## src/rtl/sub_sm_dispatcher.sv

```systemverilog
// Command dispatcher: maps a host command word onto one sub-state-machine and runs
// its Enable/Done handshake under a per-phase timeout, with abort and error reporting.
module sub_sm_dispatcher #(
    parameter logic [15:0] CMD_BASE = 16'h0001,
    parameter int unsigned NUM_SUB  = 4,
    parameter logic [15:0] TIMEOUT  = 16'd50000
) (
    input  logic               Clk,
    input  logic               Rst,
    input  logic               CmdValid,
    input  logic [15:0]        CmdWord,
    input  logic               Abort,
    output logic               CmdReady,
    output logic [15:0]        SysState,
    output logic [NUM_SUB-1:0] SubEnable,
    input  logic [NUM_SUB-1:0] SubDone,
    output logic               Busy,
    output logic               CmdDone,
    output logic               CmdErr,
    output logic [1:0]         ErrCode
);
    localparam int unsigned CNT_W = 16;
    localparam logic [1:0] ERR_OK      = 2'b00;
    localparam logic [1:0] ERR_ILLEGAL = 2'b01;
    localparam logic [1:0] ERR_TIMEOUT = 2'b10;
    localparam logic [1:0] ERR_ABORT   = 2'b11;

    typedef enum logic [1:0] {S_IDLE, S_ENABLE, S_RELEASE, S_REPORT} state_t;

    state_t             state_q;
    logic               ready_q;
    logic [15:0]        sys_q;
    logic [NUM_SUB-1:0] sub_en_q;
    logic [NUM_SUB-1:0] sel_q;
    logic               busy_q;
    logic               done_q;
    logic               err_q;
    logic [1:0]         code_q;
    logic [CNT_W-1:0]   cnt_q;

    logic [15:0]        idx_c;
    logic               legal_c;
    logic [NUM_SUB-1:0] onehot_c;
    logic               done_hit_c;
    logic               tmo_c;

    // Wrap-around below CMD_BASE yields a huge idx and so falls out as illegal.
    assign idx_c      = CmdWord - CMD_BASE;
    assign legal_c    = idx_c < 16'(NUM_SUB);
    assign onehot_c   = NUM_SUB'(1) << idx_c[2:0];
    assign done_hit_c = |(SubDone & sel_q);
    assign tmo_c      = (cnt_q == (TIMEOUT - 16'd1));

    always_ff @(posedge Clk) begin
        if (!Rst) begin
            state_q  <= S_IDLE;
            ready_q  <= 1'b1;
            sys_q    <= 16'h0000;
            sub_en_q <= '0;
            sel_q    <= '0;
            busy_q   <= 1'b0;
            done_q   <= 1'b0;
            err_q    <= 1'b0;
            code_q   <= ERR_OK;
            cnt_q    <= '0;
        end else begin
            done_q <= 1'b0;
            err_q  <= 1'b0;
            case (state_q)
                S_IDLE: begin
                    if (CmdValid && ready_q) begin
                        ready_q <= 1'b0;
                        busy_q  <= 1'b1;
                        cnt_q   <= '0;
                        if (legal_c) begin
                            state_q  <= S_ENABLE;
                            sys_q    <= CmdWord;
                            sel_q    <= onehot_c;
                            sub_en_q <= onehot_c;
                        end else begin
                            state_q <= S_REPORT;
                            sel_q   <= '0;
                            err_q   <= 1'b1;
                            code_q  <= ERR_ILLEGAL;
                        end
                    end
                end
                // Priority in both handshake phases: abort, then done condition, then timeout.
                S_ENABLE: begin
                    cnt_q <= cnt_q + CNT_W'(1);
                    if (Abort) begin
                        state_q  <= S_REPORT;
                        sub_en_q <= '0;
                        err_q    <= 1'b1;
                        code_q   <= ERR_ABORT;
                    end else if (done_hit_c) begin
                        state_q  <= S_RELEASE;
                        sub_en_q <= '0;
                        cnt_q    <= '0;
                    end else if (tmo_c) begin
                        state_q  <= S_REPORT;
                        sub_en_q <= '0;
                        err_q    <= 1'b1;
                        code_q   <= ERR_TIMEOUT;
                    end
                end
                S_RELEASE: begin
                    cnt_q <= cnt_q + CNT_W'(1);
                    if (Abort) begin
                        state_q <= S_REPORT;
                        err_q   <= 1'b1;
                        code_q  <= ERR_ABORT;
                    end else if (!done_hit_c) begin
                        state_q <= S_REPORT;
                        done_q  <= 1'b1;
                        code_q  <= ERR_OK;
                    end else if (tmo_c) begin
                        state_q <= S_REPORT;
                        err_q   <= 1'b1;
                        code_q  <= ERR_TIMEOUT;
                    end
                end
                S_REPORT: begin
                    state_q <= S_IDLE;
                    sys_q   <= 16'h0000;
                    busy_q  <= 1'b0;
                    ready_q <= 1'b1;
                    sel_q   <= '0;
                end
                default: state_q <= S_IDLE;
            endcase
        end
    end

    assign CmdReady  = ready_q;
    assign SysState  = sys_q;
    assign SubEnable = sub_en_q;
    assign Busy      = busy_q;
    assign CmdDone   = done_q;
    assign CmdErr    = err_q;
    assign ErrCode   = code_q;

endmodule
```

## config.mk

```make
export PLATFORM = asap7
export DESIGN_NAME = sub_sm_dispatcher
export DESIGN_NICKNAME = d
export VERILOG_FILES = /design/src/rtl/sub_sm_dispatcher.sv
export SDC_FILE = /design/constraint.sdc
export NUM_CORES = 1
export LEC_CHECK = 0
export ABC_AREA = 1
export BUFFER_PORTS_ARGS = -buffer_cell BUFx4_ASAP7_75t_R
export CELL_PAD_IN_SITES_DETAIL_PLACEMENT = 0
export CELL_PAD_IN_SITES_GLOBAL_PLACEMENT = 2
export CORE_UTILIZATION = 39
export CORNER = BC
export CTS_BUF_LIST = BUFx4_ASAP7_75t_R
export DETAILED_ROUTE_END_ITERATION = 8
export PLACE_DENSITY_LB_ADDON = 0.1
export SLEW_MARGIN = 20
export SYNTH_ARGS = -nofsm -noshare
export SYNTH_HDL_FRONTEND = slang
export SYNTH_SLANG_ARGS = --single-unit
```

## constraint.sdc

```tcl
# times in ps, capacitances in fF
create_clock -name Clk -period 510 [get_ports Clk]
set_clock_uncertainty 20 [all_clocks]
set_input_delay 102 -clock Clk [delete_from_list [all_inputs] [get_ports Clk]]
set_output_delay 102 -clock Clk [all_outputs]
set_load 2 [all_outputs]
```

==> results of run 1 <==
==> registers in the layout, summed over array words and instances (netlist names) <==
| register | count |
|---|---|
| Busy | 1 |
| CmdDone | 1 |
| CmdErr | 1 |
| CmdReady | 1 |
| ErrCode | 2 |
| SubEnable | 4 |
| SysState | 16 |
| cnt_q | 16 |
| sel_q | 4 |
| state_q | 2 |
==> Yosys cell counts <==
cell type	instances
AND2x2	14
AND2x4	1
AND3x1	20
AND3x2	1
AND4x1	3
AND4x2	4
AO21x1	10
AO21x2	1
AO22x1	1
AOI21x1	16
AOI22x1	4
BUFx2	2
BUFx3	1
BUFx4f	2
DFFHQNx1	48
INVx1	69
INVx2	3
INVx4	1
NAND2x1	26
NAND2x2	6
NAND3x1	3
NOR2x1	36
NOR2x2	4
NOR3x1	3
NOR3x2	1
OA211x2	1
OA21x2	6
OAI21x1	16
OAI22x1	1
OR2x2	4
OR3x1	2
OR4x1	2
XNOR2x2	1
XOR2x1	1
XOR2x2	1
==> kinds of logic after synthesis <==
group	after synthesis	synth area share, %
AND/OR/NAND/NOR	130	34.4
buffers and inverters	78	10.0
XOR/XNOR	3	1.33
flip-flops	48	37.4
AO/OA/AOI/OAI	56	16.8
==> layer usage <==
metal / global-route usage, % / vias up / wire (microns)
M7: 0 / - / 0
M2: 12.8 / 1261 / 263
M1: - / 1077 / -
M4: 1.95 / 36 / 41
M3: 11.3 / 91 / 293
M6: 0 / 0 / 0
M5: 2.59 / 0 / 32
==> through the flow <==
step / utilization, % / hold WS [ps] / setup WS, ps / cells / power (mW)
4_1_cts: 48.7 / 16.0 / 259 / 437 / 0.329
2_1_floorplan: - / 14.3 / 250 / 315 / 0.236
6_report: 48.7 / 15.8 / 260 / 437 / 0.326
3_3_place_gp: 47.9 / 15.5 / 208 / 429 / 0.257
5_1_grt: 48.7 / 17.1 / 252 / 437 / 0.337
3_5_place_dp: 47.9 / 15.6 / 206 / 429 / 0.257
==> layout make-up <==
cell class / instances / area (sq um)
sequential: 48 / 14.0
clock inverter: 3 / 0.219
multi-input combinational: 189 / 19.7
inverter: 73 / 3.28
clock buffer: 5 / 0.510
fill: 521 / 47.2
tap: 70 / 2.04
timing repair buffer: 49 / 5.00
==> where the power goes <==
part / total, mW / leakage [nW] / internal (mW) / switching [mW]
sequential: 0.160 / 7.85 / 0.153 / 0.00703
combinational: 0.0900 / 18.8 / 0.0355 / 0.0544
clock: 0.0758 / 0.527 / 0.0267 / 0.0491
total: 0.326 / 27.2 / 0.216 / 0.111
==> worst max path at each step <==
stage	startpoint	to	slack, ps	depth (start not counted)
after floorplan	CmdWord[10]	SysState[12]	250	9
after global placement	Rst	cnt_q[7]	208	5
after detailed placement	Rst	cnt_q[1]	206	4
after CTS	Rst	cnt_q[1]	259	4
after global routing	Rst	cnt_q[14]	252	5
final	Rst	cnt_q[1]	260	4
==> run_results.csv, run 1 <==
group,metric,value,unit
hold_path,holdPathEnd,"SysState[2]",
timing,hold_viol,0,
timing,finalSetupViolCount,0,
critical_path,r2r-end,"SysState[2]",
hold_path,hold_depth,1,
clock_network,numCtsBuffers,5,
routing,detail-route-antenna-nets,0,
global_routing,grt_pass1_vias,2449,
final_layout,final_common_cell,"INVx1",
logic_synthesis,syn_inst,315,
floorplanning,core,91.9,sq um
critical_path,slowest_stage,"NOR3x1",
timing,setup-tns-final,0,ps
routing,drt_iter0_markers,29,
critical_path,timing.rr.start,"state_q[0]",
clock_network,htreeDepth,2,
timing,drv_slew,0,
logic_synthesis,ys_seq_area_share,37.4,%
timing,period_needed,250,ps
logic_synthesis,netlist_area,37.4,sq um
floorplanning,num_rows,35,
critical_path,cp-end-kind,"flip-flop",
critical_path,worstSetupStartpointType,"input pin",
timing,fmax,4.01,GHz
clock_network,clock-sinks,48,
timing,relSlewSlack,69.0,%
critical_path,path_cells,"BUFx4 -> INVx1 -> NOR3x1 -> AND2x2",
global_routing,grt-ovfl-total,0,
routing,wire_per_inst,1.44,microns
critical_path,path_delay_family,"simple AND/OR/NAND/NOR gates",
place,place_congestion,0.541,
clock_network,clock_path_buffers,2,
clock_network,clk_pin_slew,20,ps
global_routing,grt_pass1_wl,1060,microns
logic_synthesis,synth_top_area_share,37.4,%
routing,drc_errors,0,
floorplanning,io_pins,50,
critical_path,reg2reg_depth,6,
floorplanning,die_height,11.8,microns
timing,period_share,48.9,%
clock_network,cts_resized,0,
logic_synthesis,synth-seq-cells,48,
routing,dr_total_vias,2465,
final_layout,areaGrowthSynthToFinish,19.5,%
place,dp_hpwl,510,microns
clock_network,cts_tree,"done",
floorplanning,initial_core_util,40.7,%
place,placed_area,44.0,sq um
clock_network,root_buffer,"BUFx4",
logic_synthesis,yosysWarnings,1,
floorplanning,design.die.area,139,sq um
timing,worst_slew_pin_slew,99.1,ps
clock_network,postCtsHoldBufs,0,
final_layout,mostFrequentLayoutCells,"69 x INVx1, 54 x BUFx4, 48 x DFFHQNx1",
pwr,power.density,7300,mW/mm^2
critical_path,critPathMaxFanout,18,
routing,firstDrtPassIters,2,
outcome,status,"finished clean",
critical_path,crit_type,"in -> reg",
logic_synthesis,synth.avg_cell_area,0.119,sq um
logic_synthesis,synthTopCellsByArea,"DFFHQNx1 37%, NOR2x1 8.4%, INVx1 8.1%",
flow_run,cap_violations,0,
final_layout,final_nets,390,
critical_path,cpPeakStageDelay,63,ps
critical_path,arrival,273,ps
routing,wl,630,microns
clock_network,cts_setup_buffers,0,
place,io_buffers,49,
final_layout,stdcell_area,44.7,sq um
critical_path,required,533,ps
pwr,leakagePower,27.2,nW
timing,rsz0062_at_grt,"no",
logic_synthesis,synthesis.nets,339,
floorplanning,die_w,11.8,microns
hold_path,min_path_type,"reg -> reg",
global_routing,grt_max_degree,19,
clock_network,insertion_delay,44,ps
final_layout,drive_above_1_share,28.9,%
hold_path,hp-start,"SysState[2]",
pwr,ir_drop,0.00182,V
critical_path,r2r_slack,273,ps
logic_synthesis,synthDistinctLibCells,35,
routing,avgViaCountPerCell,5.64,
global_routing,gr-usage-all-layers,5.85,%
logic_synthesis,synth_top_area_cell,"DFFHQNx1",
final_layout,antenna-diode-count,0,
critical_path,cp_num_buf_inv,2,
No activity file was read; power rests on OpenSTA's default activity.
==> run 2: changes to the inputs <==
--- a/config.mk
+++ b/config.mk
@@ -9,7 +9,7 @@
 export BUFFER_PORTS_ARGS = -buffer_cell BUFx4_ASAP7_75t_R
 export CELL_PAD_IN_SITES_DETAIL_PLACEMENT = 0
 export CELL_PAD_IN_SITES_GLOBAL_PLACEMENT = 2
-export CORE_UTILIZATION = 39
+export CORE_UTILIZATION = 37
 export CORNER = BC
 export CTS_BUF_LIST = BUFx4_ASAP7_75t_R
 export DETAILED_ROUTE_END_ITERATION = 8
==> constraint.sdc (replaced) <==
# times in ps, capacitances in fF
create_clock -name Clk -period 255 [get_ports Clk]
set_clock_uncertainty 20 [all_clocks]
set_input_delay 51 -clock Clk [delete_from_list [all_inputs] [get_ports Clk]]
set_output_delay 51 -clock Clk [all_outputs]
set_load 2 [all_outputs]
==> run 2 against run 1 <==
  * Sequential power grew 100%
  * Total power rose by 100%
  * Register-to-register slack worse by 240 ps
  * Largest cell class unchanged
==> run_results.csv, run 2 (synthesized netlist as in run 1, its figures left out) <==
group,metric,value,unit
critical_path,cp-end-kind,"flip-flop",
pwr,power.density,14400,mW/mm^2
timing,finalSetupViolCount,0,
routing,firstDrtPassIters,2,
floorplanning,die_height,12.1,microns
critical_path,path_cells,"NAND2x2 -> INVx2 -> AND3x2 -> NOR2x2 -> AO21x1 -> AOI22x1",
place,dp_hpwl,531,microns
flow_run,cap_violations,0,
pwr,leakagePower,27.8,nW
pwr,p_clk_share,22.2,%
pwr,pwr-share-seq,48.9,%
timing,hold_viol,0,
global_routing,grt-ovfl-total,0,
floorplanning,design.die.area,145,sq um
pwr,ir_drop,0.00328,V
critical_path,cp_num_buf_inv,1,
pwr,swShare,33.5,%
critical_path,arrival,233,ps
timing,whs,9.95,ps
global_routing,grt_pass1_vias,2426,
global_routing,m4_usage,1.85,%
place,place_congestion,0.520,
clock_network,clock_path_buffers,2,
final_layout,ff_latch_area,14.0,sq um
clock_network,postCtsHoldBufs,0,
pwr,p_int,0.436,mW
routing,wl,649,microns
final_layout,final_util,46.8,%
critical_path,cpPeakStageDelay,56,ps
floorplanning,initial_core_util,38.5,%
final_layout,areaGrowthSynthToFinish,21.5,%
routing,drt_iter0_markers,44,
global_routing,grt_pass1_wl,1110,microns
pwr,switchingPower,0.220,mW
routing,avgViaCountPerCell,5.52,
timing,rsz0062_at_grt,"no",
routing,dr_total_vias,2464,
critical_path,crit_type,"reg -> reg",
clock_network,numCtsBuffers,5,
final_layout,mostFrequentLayoutCells,"69 x INVx1, 54 x BUFx4, 48 x DFFHQNx1",
final_layout,drive_above_1_share,30.2,%
timing,fmax,4.54,GHz
critical_path,slowest_stage,"DFFHQNx1",
timing,period_share,86.4,%
routing,wire_per_inst,1.46,microns
critical_path,path_delay_family,"simple AND/OR/NAND/NOR gates",
final_layout,final_nets,398,
global_routing,grt_max_degree,18,
timing,period_needed,220,ps
clock_network,htreeDepth,2,
clock_network,root_buffer,"BUFx4",
global_routing,top_usage_layer,"M2",
global_routing,m3_usage,10.6,%
timing,setup-tns-final,0,ps
routing,detail-route-antenna-nets,0,
place,io_buffers,49,
outcome,status,"finished clean",
global_routing,gr-usage-all-layers,5.74,%
floorplanning,io_pins,50,
final_layout,multi_input_area,19.7,sq um
critical_path,critPathMaxFanout,9,
pwr,comb_power_share,28.9,%
routing,drc_errors,0,
clock_network,cts_setup_buffers,0,
critical_path,required,268,ps
clock_network,clk_pin_slew,24,ps
clock_network,cts_tree,"done",
final_layout,fillerInstances,553,
timing,drv_slew,0,
floorplanning,core,97.1,sq um
critical_path,worstSetupStartpointType,"flip-flop",
floorplanning,num_rows,36,
final_layout,antenna-diode-count,0,
timing,worst_slew_pin_slew,56.9,ps
floorplanning,die_w,12.1,microns
final_layout,final_common_cell,"INVx1",
global_routing,grtUsagem2,13.5,%
hold_path,min_path_type,"in -> reg",
clock_network,insertion_delay,43,ps
timing,relSlewSlack,82.2,%
clock_network,cts_resized,0,
clock_network,clock-sinks,48,
-- run 2: tightest hold or removal path: cells and delay by family --
family / cells / cell delay, ps
compound gates: 1 / 8
simple gates: 1 / 10
buf+inv: 1 / 18
-- run 2: power by group through the flow --
| stage | Combinational, mW | Clock, mW | Sequential [mW] |
|---|---|---|---|
| detailed placement | 0.192 | 0 | 0.333 |
| finish | 0.190 | 0.146 | 0.321 |
| global route | 0.200 | 0.157 | 0.322 |
| floorplan | 0.140 | 0 | 0.332 |
| CTS | 0.192 | 0.150 | 0.321 |
| global placement | 0.191 | 0 | 0.333 |
-- run 2: routing by layer --
| metal | vias to the layer above | wire (microns) |
|---|---|---|
| M7 | - | 0 |
| M6 | 0 | 0 |
| M5 | 0 | 26 |
| M4 | 33 | 31 |
| M3 | 94 | 293 |
| M2 | 1246 | 298 |
| M1 | 1091 | - |
-- run 2: through the flow --
stage | setup WS, ps | total power, mW | std cells | cell area, sq um
2_1_floorplan | 43.9 | 0.472 | 315 | 37.4
3_3_place_gp | 19.1 | 0.524 | 439 | 44.8
3_5_place_dp | 17.4 | 0.524 | 439 | 44.8
4_1_cts | 32.9 | 0.663 | 446 | 45.4
5_1_grt | 26.0 | 0.679 | 446 | 45.4
6_report | 34.7 | 0.656 | 446 | 45.4
-- run 2: cell type report --
type	instances	share of cell area, %
multi-input combinational	189	43.2
sequential	48	30.8
timing repair buffer	57	12.7
inverter	73	7.22
tap	72	4.62
clock buffer	5	1.12
clock inverter	2	0.321
-- run 2: final timing paths --
check | start | slack (ps) | end | depth (start not counted)
setup / recovery | state_q[0] | 35 | SysState[1] | 6
hold / removal | CmdWord[2] | 10 | SysState[2] | 3
setup reg to reg | state_q[0] | 35 | SysState[1] | 6
hold reg to reg | SysState[0] | 16 | SysState[0] | 1
==> run 3: changes to the inputs <==
--- a/config.mk
+++ b/config.mk
@@ -13,7 +13,7 @@
 export CORNER = BC
 export CTS_BUF_LIST = BUFx4_ASAP7_75t_R
 export DETAILED_ROUTE_END_ITERATION = 8
-export PLACE_DENSITY_LB_ADDON = 0.1
+export PLACE_DENSITY = 0.81
 export SLEW_MARGIN = 20
 export SYNTH_ARGS = -nofsm -noshare
 export SYNTH_HDL_FRONTEND = slang
==> run 3 against run 2 <==
  * Register-to-register slack better by 2 ps
  * Critical endpoint unchanged
  * Critical path depth unchanged
  * Largest cell class unchanged
  * Highest routed layer unchanged
  * Total power down 0.95%
  * Via count down 0.97%
  * Global-route usage down 0.11 points
  * Wire length down 2.9%
==> run_results.csv, run 3 (synthesized netlist as in run 1, its figures left out) <==
group,metric,value,unit
critical_path,cp-startpoint,"state_q[0]",
critical_path,worstSetupEndpoint,"SysState[1]",
routing,wire_per_inst,1.42,microns
floorplanning,design.die.area,145,sq um
final_layout,final_nets,396,
final_layout,antenna-diode-count,0,
final_layout,areaGrowthSynthToFinish,21.0,%
place,dp_hpwl,511,microns
global_routing,grt_max_degree,19,
pwr,leakagePower,27.6,nW
timing,fmax,4.57,GHz
pwr,power.density,14400,mW/mm^2
flow_run,cap_violations,0,
clock_network,clk_pin_slew,20,ps
critical_path,crit_type,"reg -> reg",
pwr,p_total,0.650,mW
final_layout,final_common_cell,"INVx1",
critical_path,reg2reg_depth,6,
clock_network,postCtsHoldBufs,0,
clock_network,clock-sinks,48,
timing,period_needed,219,ps
routing,m2_length,297,microns
timing,finalSetupViolCount,0,
critical_path,r2r_slack,36,ps
floorplanning,io_pins,50,
clock_network,insertion_delay,43,ps
critical_path,worstSetupStartpointType,"flip-flop",
place,post-place-ws,18.0,ps
critical_path,timing.rr.start,"state_q[0]",
clock_network,htreeDepth,2,
floorplanning,core,97.1,sq um
critical_path,cpPeakStageDelay,56,ps
place,place_congestion,0.543,
routing,route.m4.wl,35,microns
clock_network,root_buffer,"BUFx4",
global_routing,gr-usage-all-layers,5.63,%
clock_network,cts_setup_buffers,0,
critical_path,required,266,ps
critical_path,r2r-end,"SysState[1]",
final_layout,fin_cells,445,
timing,drv_slew,0,
global_routing,grt_pass1_wl,1080,microns
clock_network,cts_tree,"done",
hold_path,min_path_type,"in -> reg",
routing,dr_wl_m3,273,microns
critical_path,arrival,230,ps
floorplanning,num_rows,36,
timing,rsz0062_at_grt,"no",
critical_path,slowest_stage,"DFFHQNx1",
place,placed_area,44.6,sq um
floorplanning,die_height,12.1,microns
timing,relSlewSlack,82.5,%
place,dp_cells,437,
timing,period_share,85.8,%
routing,drt_iter0_markers,43,
clock_network,clock_path_buffers,2,
global_routing,grt_pass1_vias,2355,
final_layout,stdcell_area,45.2,sq um
timing,hold_viol,0,
routing,drc_errors,0,
routing,firstDrtPassIters,2,
clock_network,cts_resized,0,
timing,worst_slew_pin_slew,56.1,ps
routing,wl,630,microns
timing,setup-tns-final,0,ps
global_routing,grt-ovfl-total,0,
critical_path,critPathMaxFanout,9,
final_layout,drive_above_1_share,30.0,%
clock_network,numCtsBuffers,5,
routing,dr_total_vias,2440,
floorplanning,initial_core_util,38.5,%
critical_path,cp-end-kind,"flip-flop",
timing,setup_slack,36.2,ps
final_layout,final_util,46.6,%
final_layout,fillerInstances,531,
final_layout,mostFrequentLayoutCells,"69 x INVx1, 54 x BUFx4, 48 x DFFHQNx1",
place,io_buffers,49,
timing,whs,10.8,ps
pwr,ir_drop,0.00367,V
outcome,status,"finished clean",
critical_path,path_cells,"NAND2x2 -> INVx2 -> AND3x2 -> NOR2x2 -> AO21x1 -> AOI22x1",
floorplanning,die_w,12.1,microns
routing,detail-route-antenna-nets,0,
routing,avgViaCountPerCell,5.48,
[run 3: area by class of cell]
class                           count  area [sq um]  share of cell area (%)
Clock buffer                        5         0.510                    1.13
Clock inverter                      3         0.175                   0.387
Inverter                           73          3.28                    7.25
Multi-Input combinational cell    189          19.7                    43.4
Sequential cell                    48          14.0                    30.9
Tap cell                           72          2.10                    4.64
Timing Repair Buffer               55          5.53                    12.2
[run 3: how the worst min path moves through the flow]
stage | start | end | slack [ps] | cells after the start
2_1_floorplan | SysState[1] | SysState[1] | 14 | 1
6_report | Rst | CmdReady | 11 | 2
3_5_place_dp | SysState[0] | SysState[0] | 16 | 1
5_1_grt | Rst | CmdReady | 9 | 2
4_1_cts | Rst | CmdReady | 9 | 2
3_3_place_gp | SysState[1] | SysState[1] | 16 | 1
[run 3: power by group]
part	leakage (nW)	switching, mW	internal (mW)
combinational	19.3	0.110	0.0746
sequential	7.85	0.0141	0.307
clock	0.478	0.0932	0.0512
total	27.6	0.217	0.433
[run 3: critical path: cells and delay by family (launching register included)]
kind | cells | cell delay (ps)
buffers and inverters | 1 | 11
flip-flops | 1 | 56
AO/OA/AOI/OAI | 2 | 55
AND/OR/NAND/NOR | 3 | 62
[run 3: routing by layer]
layer | GRT usage, % | share of wire, %
M6 | 0 | 0
M7 | 0 | 0
M2 | 13.6 | 47
M4 | 2.09 | 5.6
M3 | 9.91 | 43
M5 | 2.10 | 3.8
